<file path="src/rtl/gpr_fwd_scoreboard_pkg.sv">
// Shared defaults and constants for the GPR forwarding unit.
package gpr_fwd_scoreboard_pkg;

    localparam int DATA_W_DEF  = 32;
    localparam int ADDR_W_DEF  = 5;
    localparam int NUM_RD_DEF  = 2;
    localparam int NUM_FWD_DEF = 3;
    localparam int MAX_OUT_DEF = 4;
    localparam int ZERO_REG    = 0;
    localparam int STALL_W     = 32;

    function automatic int cnt_w(input int n);
        return $clog2(n + 1);
    endfunction

endpackage

</file>
<file path="src/rtl/gpr_fwd_scoreboard_if.sv">
// ID-stage operand/forwarding/long-latency bus; slave = the unit, master = driver.
interface gpr_fwd_scoreboard_if
    import gpr_fwd_scoreboard_pkg::*;
#(
    parameter int DATA_W  = DATA_W_DEF,
    parameter int ADDR_W  = ADDR_W_DEF,
    parameter int NUM_RD  = NUM_RD_DEF,
    parameter int NUM_FWD = NUM_FWD_DEF
) ();

    logic [NUM_RD-1:0]         i_rd_en;
    logic [NUM_RD*ADDR_W-1:0]  i_raddr;
    logic [NUM_RD*DATA_W-1:0]  i_rdata;
    logic [NUM_FWD-1:0]        i_fwd_wen;
    logic [NUM_FWD-1:0]        i_fwd_ready;
    logic [NUM_FWD*ADDR_W-1:0] i_fwd_waddr;
    logic [NUM_FWD*DATA_W-1:0] i_fwd_wdata;
    logic                      i_ll_issue;
    logic [ADDR_W-1:0]         i_ll_waddr;
    logic                      i_ll_done;
    logic [ADDR_W-1:0]         i_ll_done_addr;
    logic [DATA_W-1:0]         i_ll_done_data;
    logic [NUM_RD*DATA_W-1:0]  o_rdata;
    logic                      o_stall;
    logic                      o_ll_ready;
    logic                      o_ll_full;
    logic                      o_err;
    logic [STALL_W-1:0]        o_stall_cnt;

    modport slave (
        input  i_rd_en, i_raddr, i_rdata,
        input  i_fwd_wen, i_fwd_ready, i_fwd_waddr, i_fwd_wdata,
        input  i_ll_issue, i_ll_waddr,
        input  i_ll_done, i_ll_done_addr, i_ll_done_data,
        output o_rdata, o_stall, o_ll_ready, o_ll_full,
        output o_err, o_stall_cnt
    );

    modport master (
        output i_rd_en, i_raddr, i_rdata,
        output i_fwd_wen, i_fwd_ready, i_fwd_waddr, i_fwd_wdata,
        output i_ll_issue, i_ll_waddr,
        output i_ll_done, i_ll_done_addr, i_ll_done_data,
        input  o_rdata, o_stall, o_ll_ready, o_ll_full,
        input  o_err, o_stall_cnt
    );

endinterface

</file>
<file path="src/rtl/gpr_fwd_scoreboard_port.sv">
// One read port: priority select over in-pipe sources, completion bus, scoreboard.
module gpr_fwd_scoreboard_port
    import gpr_fwd_scoreboard_pkg::*;
#(
    parameter int DATA_W  = DATA_W_DEF,
    parameter int ADDR_W  = ADDR_W_DEF,
    parameter int NUM_FWD = NUM_FWD_DEF
) (
    input  logic                      en_i,
    input  logic [ADDR_W-1:0]         addr_i,
    input  logic [DATA_W-1:0]         rdata_i,
    input  logic [NUM_FWD-1:0]        fwd_wen_i,
    input  logic [NUM_FWD-1:0]        fwd_ready_i,
    input  logic [NUM_FWD*ADDR_W-1:0] fwd_waddr_i,
    input  logic [NUM_FWD*DATA_W-1:0] fwd_wdata_i,
    input  logic                      ll_done_i,
    input  logic [ADDR_W-1:0]         ll_done_addr_i,
    input  logic [DATA_W-1:0]         ll_done_data_i,
    input  logic                      pending_i,
    output logic [DATA_W-1:0]         data_o,
    output logic                      hazard_o
);

    logic hit;

    // The youngest matching source decides; an unready one never falls through.
    always_comb begin
        data_o   = rdata_i;
        hazard_o = 1'b0;
        hit      = 1'b0;
        if (addr_i == ADDR_W'(ZERO_REG)) begin
            data_o = '0;
        end else if (en_i) begin
            for (int s = 0; s < NUM_FWD; s++) begin
                if (!hit && fwd_wen_i[s] &&
                    fwd_waddr_i[s*ADDR_W +: ADDR_W] == addr_i) begin
                    hit = 1'b1;
                    if (fwd_ready_i[s])
                        data_o = fwd_wdata_i[s*DATA_W +: DATA_W];
                    else
                        hazard_o = 1'b1;
                end
            end
            if (!hit) begin
                if (ll_done_i && ll_done_addr_i == addr_i)
                    data_o = ll_done_data_i;
                else if (pending_i)
                    hazard_o = 1'b1;
            end
        end
    end

endmodule

</file>
<file path="src/rtl/gpr_fwd_scoreboard.sv">
// ID-stage operand forwarding with a long-latency write scoreboard.
module gpr_fwd_scoreboard
    import gpr_fwd_scoreboard_pkg::*;
#(
    parameter int DATA_W  = DATA_W_DEF,
    parameter int ADDR_W  = ADDR_W_DEF,
    parameter int NUM_RD  = NUM_RD_DEF,
    parameter int NUM_FWD = NUM_FWD_DEF,
    parameter int MAX_OUT = MAX_OUT_DEF
) (
    input logic                i_clk,
    input logic                i_rst_n,
    gpr_fwd_scoreboard_if.slave bus
);

    localparam int CW   = cnt_w(MAX_OUT);
    localparam int NREG = 1 << ADDR_W;

    logic [NREG-1:0]          pending_q, pending_d;
    logic [CW-1:0]            cnt_q, cnt_d;
    logic                     err_q, err_d;
    logic [STALL_W-1:0]       scnt_q, scnt_d;
    logic [NUM_RD*DATA_W-1:0] rdata_w;
    logic [NUM_RD-1:0]        haz_w;
    logic                     stall, full, blocked, ready;
    logic                     accept, done_hit, done_same;

    for (genvar r = 0; r < NUM_RD; r++) begin : g_port
        gpr_fwd_scoreboard_port #(
            .DATA_W (DATA_W),
            .ADDR_W (ADDR_W),
            .NUM_FWD(NUM_FWD)
        ) u_port (
            .en_i          (bus.i_rd_en[r]),
            .addr_i        (bus.i_raddr[r*ADDR_W +: ADDR_W]),
            .rdata_i       (bus.i_rdata[r*DATA_W +: DATA_W]),
            .fwd_wen_i     (bus.i_fwd_wen),
            .fwd_ready_i   (bus.i_fwd_ready),
            .fwd_waddr_i   (bus.i_fwd_waddr),
            .fwd_wdata_i   (bus.i_fwd_wdata),
            .ll_done_i     (bus.i_ll_done),
            .ll_done_addr_i(bus.i_ll_done_addr),
            .ll_done_data_i(bus.i_ll_done_data),
            .pending_i     (pending_q[bus.i_raddr[r*ADDR_W +: ADDR_W]]),
            .data_o        (rdata_w[r*DATA_W +: DATA_W]),
            .hazard_o      (haz_w[r])
        );
    end

    assign stall     = |haz_w;
    assign full      = (cnt_q == CW'(MAX_OUT));
    assign done_same = bus.i_ll_done &&
                       (bus.i_ll_done_addr == bus.i_ll_waddr);
    // A completion to the same register frees the WAW slot this cycle.
    assign blocked   = pending_q[bus.i_ll_waddr] && !done_same;
    assign ready     = !full && !blocked;
    assign accept    = bus.i_ll_issue && ready &&
                       (bus.i_ll_waddr != ADDR_W'(ZERO_REG));
    assign done_hit  = bus.i_ll_done && pending_q[bus.i_ll_done_addr];

    always_comb begin
        pending_d = pending_q;
        if (bus.i_ll_done)
            pending_d[bus.i_ll_done_addr] = 1'b0;
        if (accept)
            pending_d[bus.i_ll_waddr] = 1'b1;
        cnt_d  = cnt_q + CW'(accept) - CW'(done_hit);
        err_d  = err_q | (bus.i_ll_done && !done_hit);
        scnt_d = scnt_q;
        if (stall && scnt_q != '1)
            scnt_d = scnt_q + 1'b1;
    end

    always_ff @(posedge i_clk or negedge i_rst_n) begin
        if (!i_rst_n) begin
            pending_q <= '0;
            cnt_q     <= '0;
            err_q     <= 1'b0;
            scnt_q    <= '0;
        end else begin
            pending_q <= pending_d;
            cnt_q     <= cnt_d;
            err_q     <= err_d;
            scnt_q    <= scnt_d;
        end
    end

    assign bus.o_rdata     = rdata_w;
    assign bus.o_stall     = stall;
    assign bus.o_ll_ready  = ready;
    assign bus.o_ll_full   = full;
    assign bus.o_err       = err_q;
    assign bus.o_stall_cnt = scnt_q;

endmodule

</file>
<file path="src/flat_wrapper.sv">
// flat-port wrapper written by rule: the top's interface ports become plain ports
module gpr_fwd_scoreboard_flat import gpr_fwd_scoreboard_pkg::*;
#(
    parameter int DATA_W  = DATA_W_DEF,
    parameter int ADDR_W  = ADDR_W_DEF,
    parameter int NUM_RD  = NUM_RD_DEF,
    parameter int NUM_FWD = NUM_FWD_DEF,
    parameter int MAX_OUT = MAX_OUT_DEF
)
  (i_clk, i_rst_n, bus_i_rd_en, bus_i_raddr, bus_i_rdata, bus_i_fwd_wen, bus_i_fwd_ready, bus_i_fwd_waddr, bus_i_fwd_wdata, bus_i_ll_issue, bus_i_ll_waddr, bus_i_ll_done, bus_i_ll_done_addr, bus_i_ll_done_data, bus_o_rdata, bus_o_stall, bus_o_ll_ready, bus_o_ll_full, bus_o_err, bus_o_stall_cnt);
  gpr_fwd_scoreboard_if #(.DATA_W(DATA_W), .ADDR_W(ADDR_W), .NUM_RD(NUM_RD), .NUM_FWD(NUM_FWD)) bus_i ();
  input logic i_clk;
  input logic i_rst_n;
  input wire logic [$bits(bus_i.i_rd_en)-1:0] bus_i_rd_en;
  input wire logic [$bits(bus_i.i_raddr)-1:0] bus_i_raddr;
  input wire logic [$bits(bus_i.i_rdata)-1:0] bus_i_rdata;
  input wire logic [$bits(bus_i.i_fwd_wen)-1:0] bus_i_fwd_wen;
  input wire logic [$bits(bus_i.i_fwd_ready)-1:0] bus_i_fwd_ready;
  input wire logic [$bits(bus_i.i_fwd_waddr)-1:0] bus_i_fwd_waddr;
  input wire logic [$bits(bus_i.i_fwd_wdata)-1:0] bus_i_fwd_wdata;
  input wire logic [$bits(bus_i.i_ll_issue)-1:0] bus_i_ll_issue;
  input wire logic [$bits(bus_i.i_ll_waddr)-1:0] bus_i_ll_waddr;
  input wire logic [$bits(bus_i.i_ll_done)-1:0] bus_i_ll_done;
  input wire logic [$bits(bus_i.i_ll_done_addr)-1:0] bus_i_ll_done_addr;
  input wire logic [$bits(bus_i.i_ll_done_data)-1:0] bus_i_ll_done_data;
  output wire logic [$bits(bus_i.o_rdata)-1:0] bus_o_rdata;
  output wire logic [$bits(bus_i.o_stall)-1:0] bus_o_stall;
  output wire logic [$bits(bus_i.o_ll_ready)-1:0] bus_o_ll_ready;
  output wire logic [$bits(bus_i.o_ll_full)-1:0] bus_o_ll_full;
  output wire logic [$bits(bus_i.o_err)-1:0] bus_o_err;
  output wire logic [$bits(bus_i.o_stall_cnt)-1:0] bus_o_stall_cnt;
  assign bus_i.i_rd_en = bus_i_rd_en;
  assign bus_i.i_raddr = bus_i_raddr;
  assign bus_i.i_rdata = bus_i_rdata;
  assign bus_i.i_fwd_wen = bus_i_fwd_wen;
  assign bus_i.i_fwd_ready = bus_i_fwd_ready;
  assign bus_i.i_fwd_waddr = bus_i_fwd_waddr;
  assign bus_i.i_fwd_wdata = bus_i_fwd_wdata;
  assign bus_i.i_ll_issue = bus_i_ll_issue;
  assign bus_i.i_ll_waddr = bus_i_ll_waddr;
  assign bus_i.i_ll_done = bus_i_ll_done;
  assign bus_i.i_ll_done_addr = bus_i_ll_done_addr;
  assign bus_i.i_ll_done_data = bus_i_ll_done_data;
  assign bus_o_rdata = bus_i.o_rdata;
  assign bus_o_stall = bus_i.o_stall;
  assign bus_o_ll_ready = bus_i.o_ll_ready;
  assign bus_o_ll_full = bus_i.o_ll_full;
  assign bus_o_err = bus_i.o_err;
  assign bus_o_stall_cnt = bus_i.o_stall_cnt;
  gpr_fwd_scoreboard #(.DATA_W(DATA_W), .ADDR_W(ADDR_W), .NUM_RD(NUM_RD), .NUM_FWD(NUM_FWD), .MAX_OUT(MAX_OUT)) u_core (.i_clk(i_clk), .i_rst_n(i_rst_n), .bus(bus_i));
endmodule
</file>
<file path="config.mk">
export PLATFORM = asap7
export DESIGN_NAME = gpr_fwd_scoreboard_flat
export DESIGN_NICKNAME = d
export VERILOG_FILES = /design/src/rtl/gpr_fwd_scoreboard_pkg.sv /design/src/rtl/gpr_fwd_scoreboard_if.sv /design/src/rtl/gpr_fwd_scoreboard_port.sv /design/src/rtl/gpr_fwd_scoreboard.sv /design/src/flat_wrapper.sv
export SDC_FILE = /design/constraint.sdc
export NUM_CORES = 1
export LEC_CHECK = 0
export BUFFER_PORTS_ARGS = -buffer_cell BUFx2_ASAP7_75t_R
export CAP_MARGIN = 20
export CELL_PAD_IN_SITES_DETAIL_PLACEMENT = 1
export CELL_PAD_IN_SITES_GLOBAL_PLACEMENT = 1
export CORE_UTILIZATION = 37
export CORNER = WC
export CTS_BUF_LIST = BUFx16f_ASAP7_75t_R
export DETAILED_ROUTE_END_ITERATION = 16
export PLACE_DENSITY = 0.88
export SYNTH_ARGS = -nofsm -noshare
export SYNTH_HDL_FRONTEND = slang
export SYNTH_SLANG_ARGS = --single-unit
</file>
<file path="constraint.sdc">
# times in ps, capacitances in fF
create_clock -name i_clk -period 770 [get_ports i_clk]
set_input_delay 115.5 -clock i_clk [delete_from_list [all_inputs] [get_ports i_clk]]
set_output_delay 115.5 -clock i_clk [all_outputs]
set_load 0.5 [all_outputs]
</file>
Word-level counts from Yosys, hierarchy flattened
Cells that the tools add are included.
W data, S select, Z words.
{"block": "word_totals", "register_bits": 68, "in_bits": 239, "out_inout_bits": 100, "elab_cells": 135}
{"block": "classes", "n_addsub": 3, "n_lt_le_gt_ge": 6, "eq_ne": 11, "n_mux": 73, "n_bitwise": 4, "reduce_logical": 34}
{"op": "$mux W32", "n": 22}
{"op": "$eq A5 B5 Y1", "n": 9}
{"op": "$mux W1", "n": 45}
{"op": "$add A32 B1 Y32 const B", "n": 1}
{"op": "$and A32 B32 Y32", "n": 1}
{"op": "$ne A32 B32 Y1 const B", "n": 1}
{"op": "$not A32 Y32", "n": 1}
{"op": "$or A32 B32 Y32", "n": 1}
{"op": "$lt A5 B6 Y1 const B", "n": 4}
{"op": "$logic_and A1 B1 Y1", "n": 22}
{"op": "$bmux W1 S5", "n": 4}
{"op": "$demux W1 S5", "n": 2}
{"op": "$ge A5 B1 Y1 const B", "n": 2}
{"op": "$logic_not A5 Y1", "n": 2}
{"op": "$logic_not A1 Y1", "n": 8}
{"op": "$reduce_bool A5 Y1", "n": 1}
{"op": "$add A3 B1 Y3", "n": 1}
{"op": "$eq A3 B3 Y1 const B", "n": 1}
{"op": "$sub A3 B1 Y3", "n": 1}
{"op": "$reduce_or A2 Y1", "n": 1}
{"op": "$or A1 B1 Y1", "n": 1}

Logic depth before layout (Yosys ltp)
{"block": "depth", "word_depth": 22, "ltp_mapped": 13, "ltp_nobuf": 10}

By module
From an unflattened synthesis, not the netlist that was laid out.
{"block": "unflattened", "cells_unflattened": 1768, "area_unflattened_um2": 190.823}
{"module": "gpr_fwd_scoreboard_port", "instances": 2, "cells_each": 593, "area_each_um2": 59.195, "seq_area_each_um2": 0.000}
{"module": "gpr_fwd_scoreboard", "instances": 1, "cells_each": 582, "area_each_um2": 72.433, "seq_area_each_um2": 25.777}

Worst setup path before layout
OpenSTA, ideal clock, no wires.
{"block": "synth_timing", "kind": "input -> output", "start": "input port bus_i_raddr[5]", "end": "output port bus_o_rdata[52]", "arrival_ps": 650.7, "required_ps": 654.5, "setup_slack_ps": 3.8, "cell_stages": 11, "n_path_buf": 4, "cell_sequence": "BUFx2 BUFx2 XOR2x2 AO21x1 OR4x1 OR4x1 BUFx2 BUFx2 OR3x1 OA211x2 OA21x2"}
{"block": "synth_between", "elab_chain_cells": 20, "elab_cells_between_ends": 31, "cone_classes": "eq/ne: 4; mux: 18; reduce/logical: 9"}
{"item": "from (decl)", "line": "flat_wrapper.sv:15", "source": "input wire logic [$bits(bus_i.i_raddr)-1:0] bus_i_raddr;"}
{"item": "$eq A5 B5 Y1", "line": "gpr_fwd_scoreboard_port.sv:36", "source": "fwd_waddr_i[s*ADDR_W +: ADDR_W] == addr_i) begin"}
{"item": "$logic_and A1 B1 Y1", "line": "gpr_fwd_scoreboard_port.sv:35", "source": "if (!hit && fwd_wen_i[s] &&"}
{"item": "$mux W1", "line": "gpr_fwd_scoreboard_port.sv:35"}
{"item": "$mux W1", "line": "gpr_fwd_scoreboard_port.sv:33", "source": "end else if (en_i) begin"}
{"item": "$mux W1", "line": "gpr_fwd_scoreboard_port.sv:31", "source": "if (addr_i == ADDR_W'(ZERO_REG)) begin"}
{"item": "$logic_not A1 Y1", "line": "gpr_fwd_scoreboard_port.sv:35"}
{"item": "$logic_and A1 B1 Y1 (2 in a row)", "line": "gpr_fwd_scoreboard_port.sv:35"}
{"item": "$mux W1", "line": "gpr_fwd_scoreboard_port.sv:35"}
{"item": "[... 2 more ...]"}
{"item": "$logic_not A1 Y1", "line": "gpr_fwd_scoreboard_port.sv:35"}
{"item": "$logic_and A1 B1 Y1 (2 in a row)", "line": "gpr_fwd_scoreboard_port.sv:35"}
{"item": "$mux W1", "line": "gpr_fwd_scoreboard_port.sv:35"}
{"item": "$mux W1", "line": "gpr_fwd_scoreboard_port.sv:33"}
{"item": "$mux W1", "line": "gpr_fwd_scoreboard_port.sv:31"}
{"item": "$mux W32", "line": "gpr_fwd_scoreboard_port.sv:44", "source": "if (!hit) begin"}
{"item": "$mux W32", "line": "gpr_fwd_scoreboard_port.sv:33"}
{"item": "$mux W32 *", "line": "gpr_fwd_scoreboard_port.sv:31"}
{"item": "to (decl)", "line": "flat_wrapper.sv:26", "source": "output wire logic [$bits(bus_i.o_rdata)-1:0] bus_o_rdata;"}
Mark *: on every way between the ends. The rest lies on a longest branch, timed or not. The select of a mux whose other input is x is not followed.

Worst setup path in the final report
{"block": "layout_timing", "start": "input port bus_i_ll_done_addr[4]", "end": "output port bus_o_rdata[36]"}
{"block": "layout_between", "elab_chain_cells": 6}
{"item": "from (decl)", "line": "flat_wrapper.sv:24", "source": "input wire logic [$bits(bus_i.i_ll_done_addr)-1:0] bus_i_ll_done_addr;"}
{"item": "$eq A5 B5 Y1", "line": "gpr_fwd_scoreboard_port.sv:45", "source": "if (ll_done_i && ll_done_addr_i == addr_i)"}
{"item": "$logic_and A1 B1 Y1", "line": "gpr_fwd_scoreboard_port.sv:45"}
{"item": "$mux W32", "line": "gpr_fwd_scoreboard_port.sv:45"}
{"item": "$mux W32", "line": "gpr_fwd_scoreboard_port.sv:44"}
{"item": "$mux W32", "line": "gpr_fwd_scoreboard_port.sv:33"}
{"item": "$mux W32", "line": "gpr_fwd_scoreboard_port.sv:31"}
No other way between the ends.

==> reports/qor.txt <==
CLOCK TREE
----------------------------------------------------------------------------------------------------
Maximum root-to-sink buffer count                                                                  2
Number of buffers inserted during clock tree synthesis                                             9
Clock tree root buffer cell                                                                  BUFx16f
Resize count post-CTS                                                                              0
Clock sink count                                                                                  68
Post-CTS setup-driven buffer insertion count                                                       0
Clock-pin slew reported for the worst setup and hold paths after clock tree synthesis          15 ps
Total of hold buffers inserted after clock tree synthesis                                          0
Clock tree from TritonCTS                                                                       done
Clock insertion delay at the later pin of the skew report                                      66 ps
Number of levels in the clock H-tree                                                               3

FINISH
----------------------------------------------------------------------------------------------------
Post-route design area                                                                      175 um^2
Fillcell total                                                                                  2734
Share of cells above drive strength 1                                                          54.8%
Final-stage net count                                                                           1882
Non-filler cells in the finished layout                                                         1791
Ant. Diodes                                                                                        0
Area overhead of the layout relative to synthesis                                              22.8%

CRITICAL PATH
----------------------------------------------------------------------------------------------------
WS Path Type                                                                                  in2out
Terminus of the critical flop-to-flop path                                              u_core.bus.o_stall_cnt[5]
Kind of end point of the critical path                                                    output pin
Slowest stage cell, crit path                                                                  OR4x1
Reg2Reg Setup Slack                                                                            40 ps
Startpoint of the worst register-to-register path                                       u_core.bus.o_stall_cnt[0]
Ordered list of cells on the worst path                                                 BUFx2, INVx1, AO21x1, AO221x1, OR4x1, OR4x1, BUFx6f, OR3x1, OA211x2, OA21x2, BUFx2
CP top delay family                                                                     simple AND/OR/NAND/NOR gates
Data required time at the worst endpoint                                                      655 ps
Number of buffer and inverter stages on the critical path                                          4
Max incr delay on CP                                                                           69 ps
Highest net fanout along the worst path                                                           38
Cells on worst reg2reg path                                                                       11
Crit path DAT                                                                                 654 ps
Worst setup SP type                                                                       input port

PLACED DESIGN
----------------------------------------------------------------------------------------------------
Placed standard-cell area                                                                   171 um^2
DPL Wire Length                                                                              4180 um
Cell Count Post-Placement                                                                       1775
IO buf count                                                                                     338
Final weighted congestion of routability-driven global placement                               0.628

POWER
----------------------------------------------------------------------------------------------------
Fraction of power consumed by the clock network                                                21.9%
Proportion of total power due to net switching                                                 35.8%
Reported leakage power                                                                       1980 nW
Combinational share of power                                                                   47.9%
Register share of total power                                                                  30.2%
Maximum ir drop on the vdd rail                                                              1600 uV
Total power divided by cell area                                                        2660 mW/mm^2
Int Pwr                                                                                   0.000296 W
Net switching power                                                                       0.000166 W

YOSYS
----------------------------------------------------------------------------------------------------
Share of async-settable or async-resettable flops after synthesis                               100%
Largest cells by area after synthesis                                                   DFFASRHQNx1 (18%), OA211x2 (15%), AO21x1 (8.8%)
Netlist cell types                                                                                41
Sequential fraction of the synthesis area                                                      18.1%
Most frequent cell after synthesis                                                           OA211x2
Post-synthesis cell type with the largest combined area                                  DFFASRHQNx1
Commonest register cell after synthesis                                                  DFFASRHQNx1
Total standard cell area after synthesis                                                    142 um^2
Cells after synthesis                                                                           1280
Synth top cells by count                                                                OA211x2 (188), AO21x1 (143), BUFx2 (123)
Register bit count reported by yosys                                                              68
Fraction of synthesized cell area taken by the top area cell type                              18.1%
Average cell area after synthesis                                                         0.111 um^2
Number of warnings issued by yosys                                                                 1

DRT
----------------------------------------------------------------------------------------------------
M2 layer wirelength in the final routing                                                     1730 um
M3 Routed Length                                                                             2530 um
First-pass iteration count of the detailed router                                                  4
Number of remaining DRC errors                                                                     0
Routed vias/inst                                                                                8.28
Final wirelength                                                                             5410 um
Residual antenna-violating net count after detailed routing                                        0
Initial DRC Count                                                                                388
WL/cell                                                                                      3.02 um
Total vias in the final route                                                                  14800
Total length of routed M4 wires                                                               894 um
Highest routed layer                                                                              M6

STA
----------------------------------------------------------------------------------------------------
Share of the clock period used by the worst path after layout                                  99.9%
Setup violation total in the final timing report                                                   0
Actual slew at the worst max-slew pin                                                         243 ps
Remaining max-slew budget at the tightest pin                                                  24.0%
Final Max Tran Viols                                                                               0
Setup repair after global routing missed its margin                                            false
Hold Worst Slack                                                                             82.6 ps
Maximum operating frequency                                                                 1.30 GHz
Skew final                                                                                   5.06 ps
Setup TNS after final layout                                                                    0 ps
Final critical delay including setup and external delays                                      769 ps
Final Hold Fails                                                                                   0

GLOBAL ROUTING
----------------------------------------------------------------------------------------------------
Wire length of the first global-routing pass                                                 7800 um
Number of global-route vias before repair                                                      13600
Pin count of the biggest net entering global routing                                              52
Global route total overflow                                                                        0
Total GRT Usage                                                                                13.4%

FLOORPLANNING
----------------------------------------------------------------------------------------------------
Placeable Area                                                                              380 um^2
Site Rows                                                                                         72
Vertical die dimension                                                                       21.6 um
Die Outline Area                                                                            467 um^2
Number of primary I/O pins                                                                       339
Horizontal die dimension                                                                     21.6 um
Initial standard-cell utilization of the core                                                  37.4%

WORST HOLD PATH
----------------------------------------------------------------------------------------------------
Startpoint of the lowest-slack hold path                                                u_core.pending_q[0]
Hold Crit Depth                                                                                    1
Hold Path End                                                                           u_core.pending_q[0]
Hold WC Path Type                                                                            reg2reg

OUTCOME
----------------------------------------------------------------------------------------------------
Outcome                                                                                 finished clean

FLOW RUN
----------------------------------------------------------------------------------------------------
Count of max-cap constraint violations                                                             0

registers in the layout, indices dropped and copies added, names as in the netlist:
signal,flops
u_core.bus.o_stall_cnt,32
u_core.bus.o_err,1
u_core.cnt_q,3
u_core.pending_q,32
layout make-up:
| cell class | instances | area [um^2] | share of cell area [%] |
|---|---|---|---|
| Clock buffer | 9 | 2.89 | 1.65 |
| Clock inverter | 7 | 0.423 | 0.242 |
| Inverter | 96 | 4.20 | 2.40 |
| Multi-Input combinational cell | 987 | 102 | 58.7 |
| Sequential cell | 68 | 25.8 | 14.8 |
| Tap cell | 144 | 4.20 | 2.40 |
| Tie cell | 68 | 2.97 | 1.70 |
| Timing Repair Buffer | 412 | 31.8 | 18.2 |
metal layers:
metal | track usage [%] | up-vias
M1 | - | 5205
M2 | 29.1 | 8006
M3 | 27.5 | 1412
M4 | 4.95 | 209
M5 | 3.88 | 4
M6 | 0 | 0
M7 | 0 | -
cells in the final DEF, fill, tap and decap left out, drive strengths merged:
master and count:
AND2 88, DFFASRHQN 68, OR5 9, AND4 10
AOI22 1, OA222 1, BUF 421, AO22 2
INV 103, NOR3 6, OA31 1, NOR2 15
NAND3 4, OR2 63, AND5 2, AOI221 1
AO21 144, FA 1, AO32 22, XOR2 16
TIEHI 68, AO222 2, XNOR2 47, NAND2 102
AOI21 18, OR4 21, AO221 7, OA211 188
AND3 36, OA21 77, OR3 91, OAI21 12
worst max path at each step:
stage	start	to	cells past startpoint
final	bus_i_ll_done_addr[4]	bus_o_rdata[36]	11
after global routing	bus_i_raddr[1]	bus_o_rdata[12]	12
after CTS	bus_i_raddr[1]	bus_o_rdata[3]	12
after detailed placement	bus_i_raddr[1]	bus_o_rdata[3]	12
after global placement	bus_i_raddr[1]	bus_o_rdata[3]	12
after floorplan	bus_i_raddr[5]	bus_o_rdata[52]	11
stage by stage:
step                utilization, %  power, W  worst slack, ps
CTS                           46.0  0.000464             14.1
floorplan                        -  0.000298             3.81
finish                        46.0  0.000464            0.908
global route                  46.0  0.000480            0.524
detailed placement            45.1  0.000361             14.1
global placement              45.1  0.000357             19.0
power by group through the flow:
stage               logic [W]  registers, W  clock network (W)
global route         0.000232      0.000142           0.000105
global placement     0.000217      0.000140                  0
CTS                  0.000222      0.000140           0.000102
finish               0.000222      0.000140           0.000102
detailed placement   0.000220      0.000141                  0
floorplan            0.000161      0.000137                  0
cell families after synthesis:
kind of cell	Yosys count	share of synthesized area [%]
AOI/OAI and AO/OA	476	35.7
and+or+nand+nor	447	28.8
buffers and inverters	224	9.85
DFF	68	18.1
xor gates and xnor gates	63	7.34
adders and majority gates	1	0.143
other	1	0.0307
No activity file was read; power rests on OpenSTA's default activity.
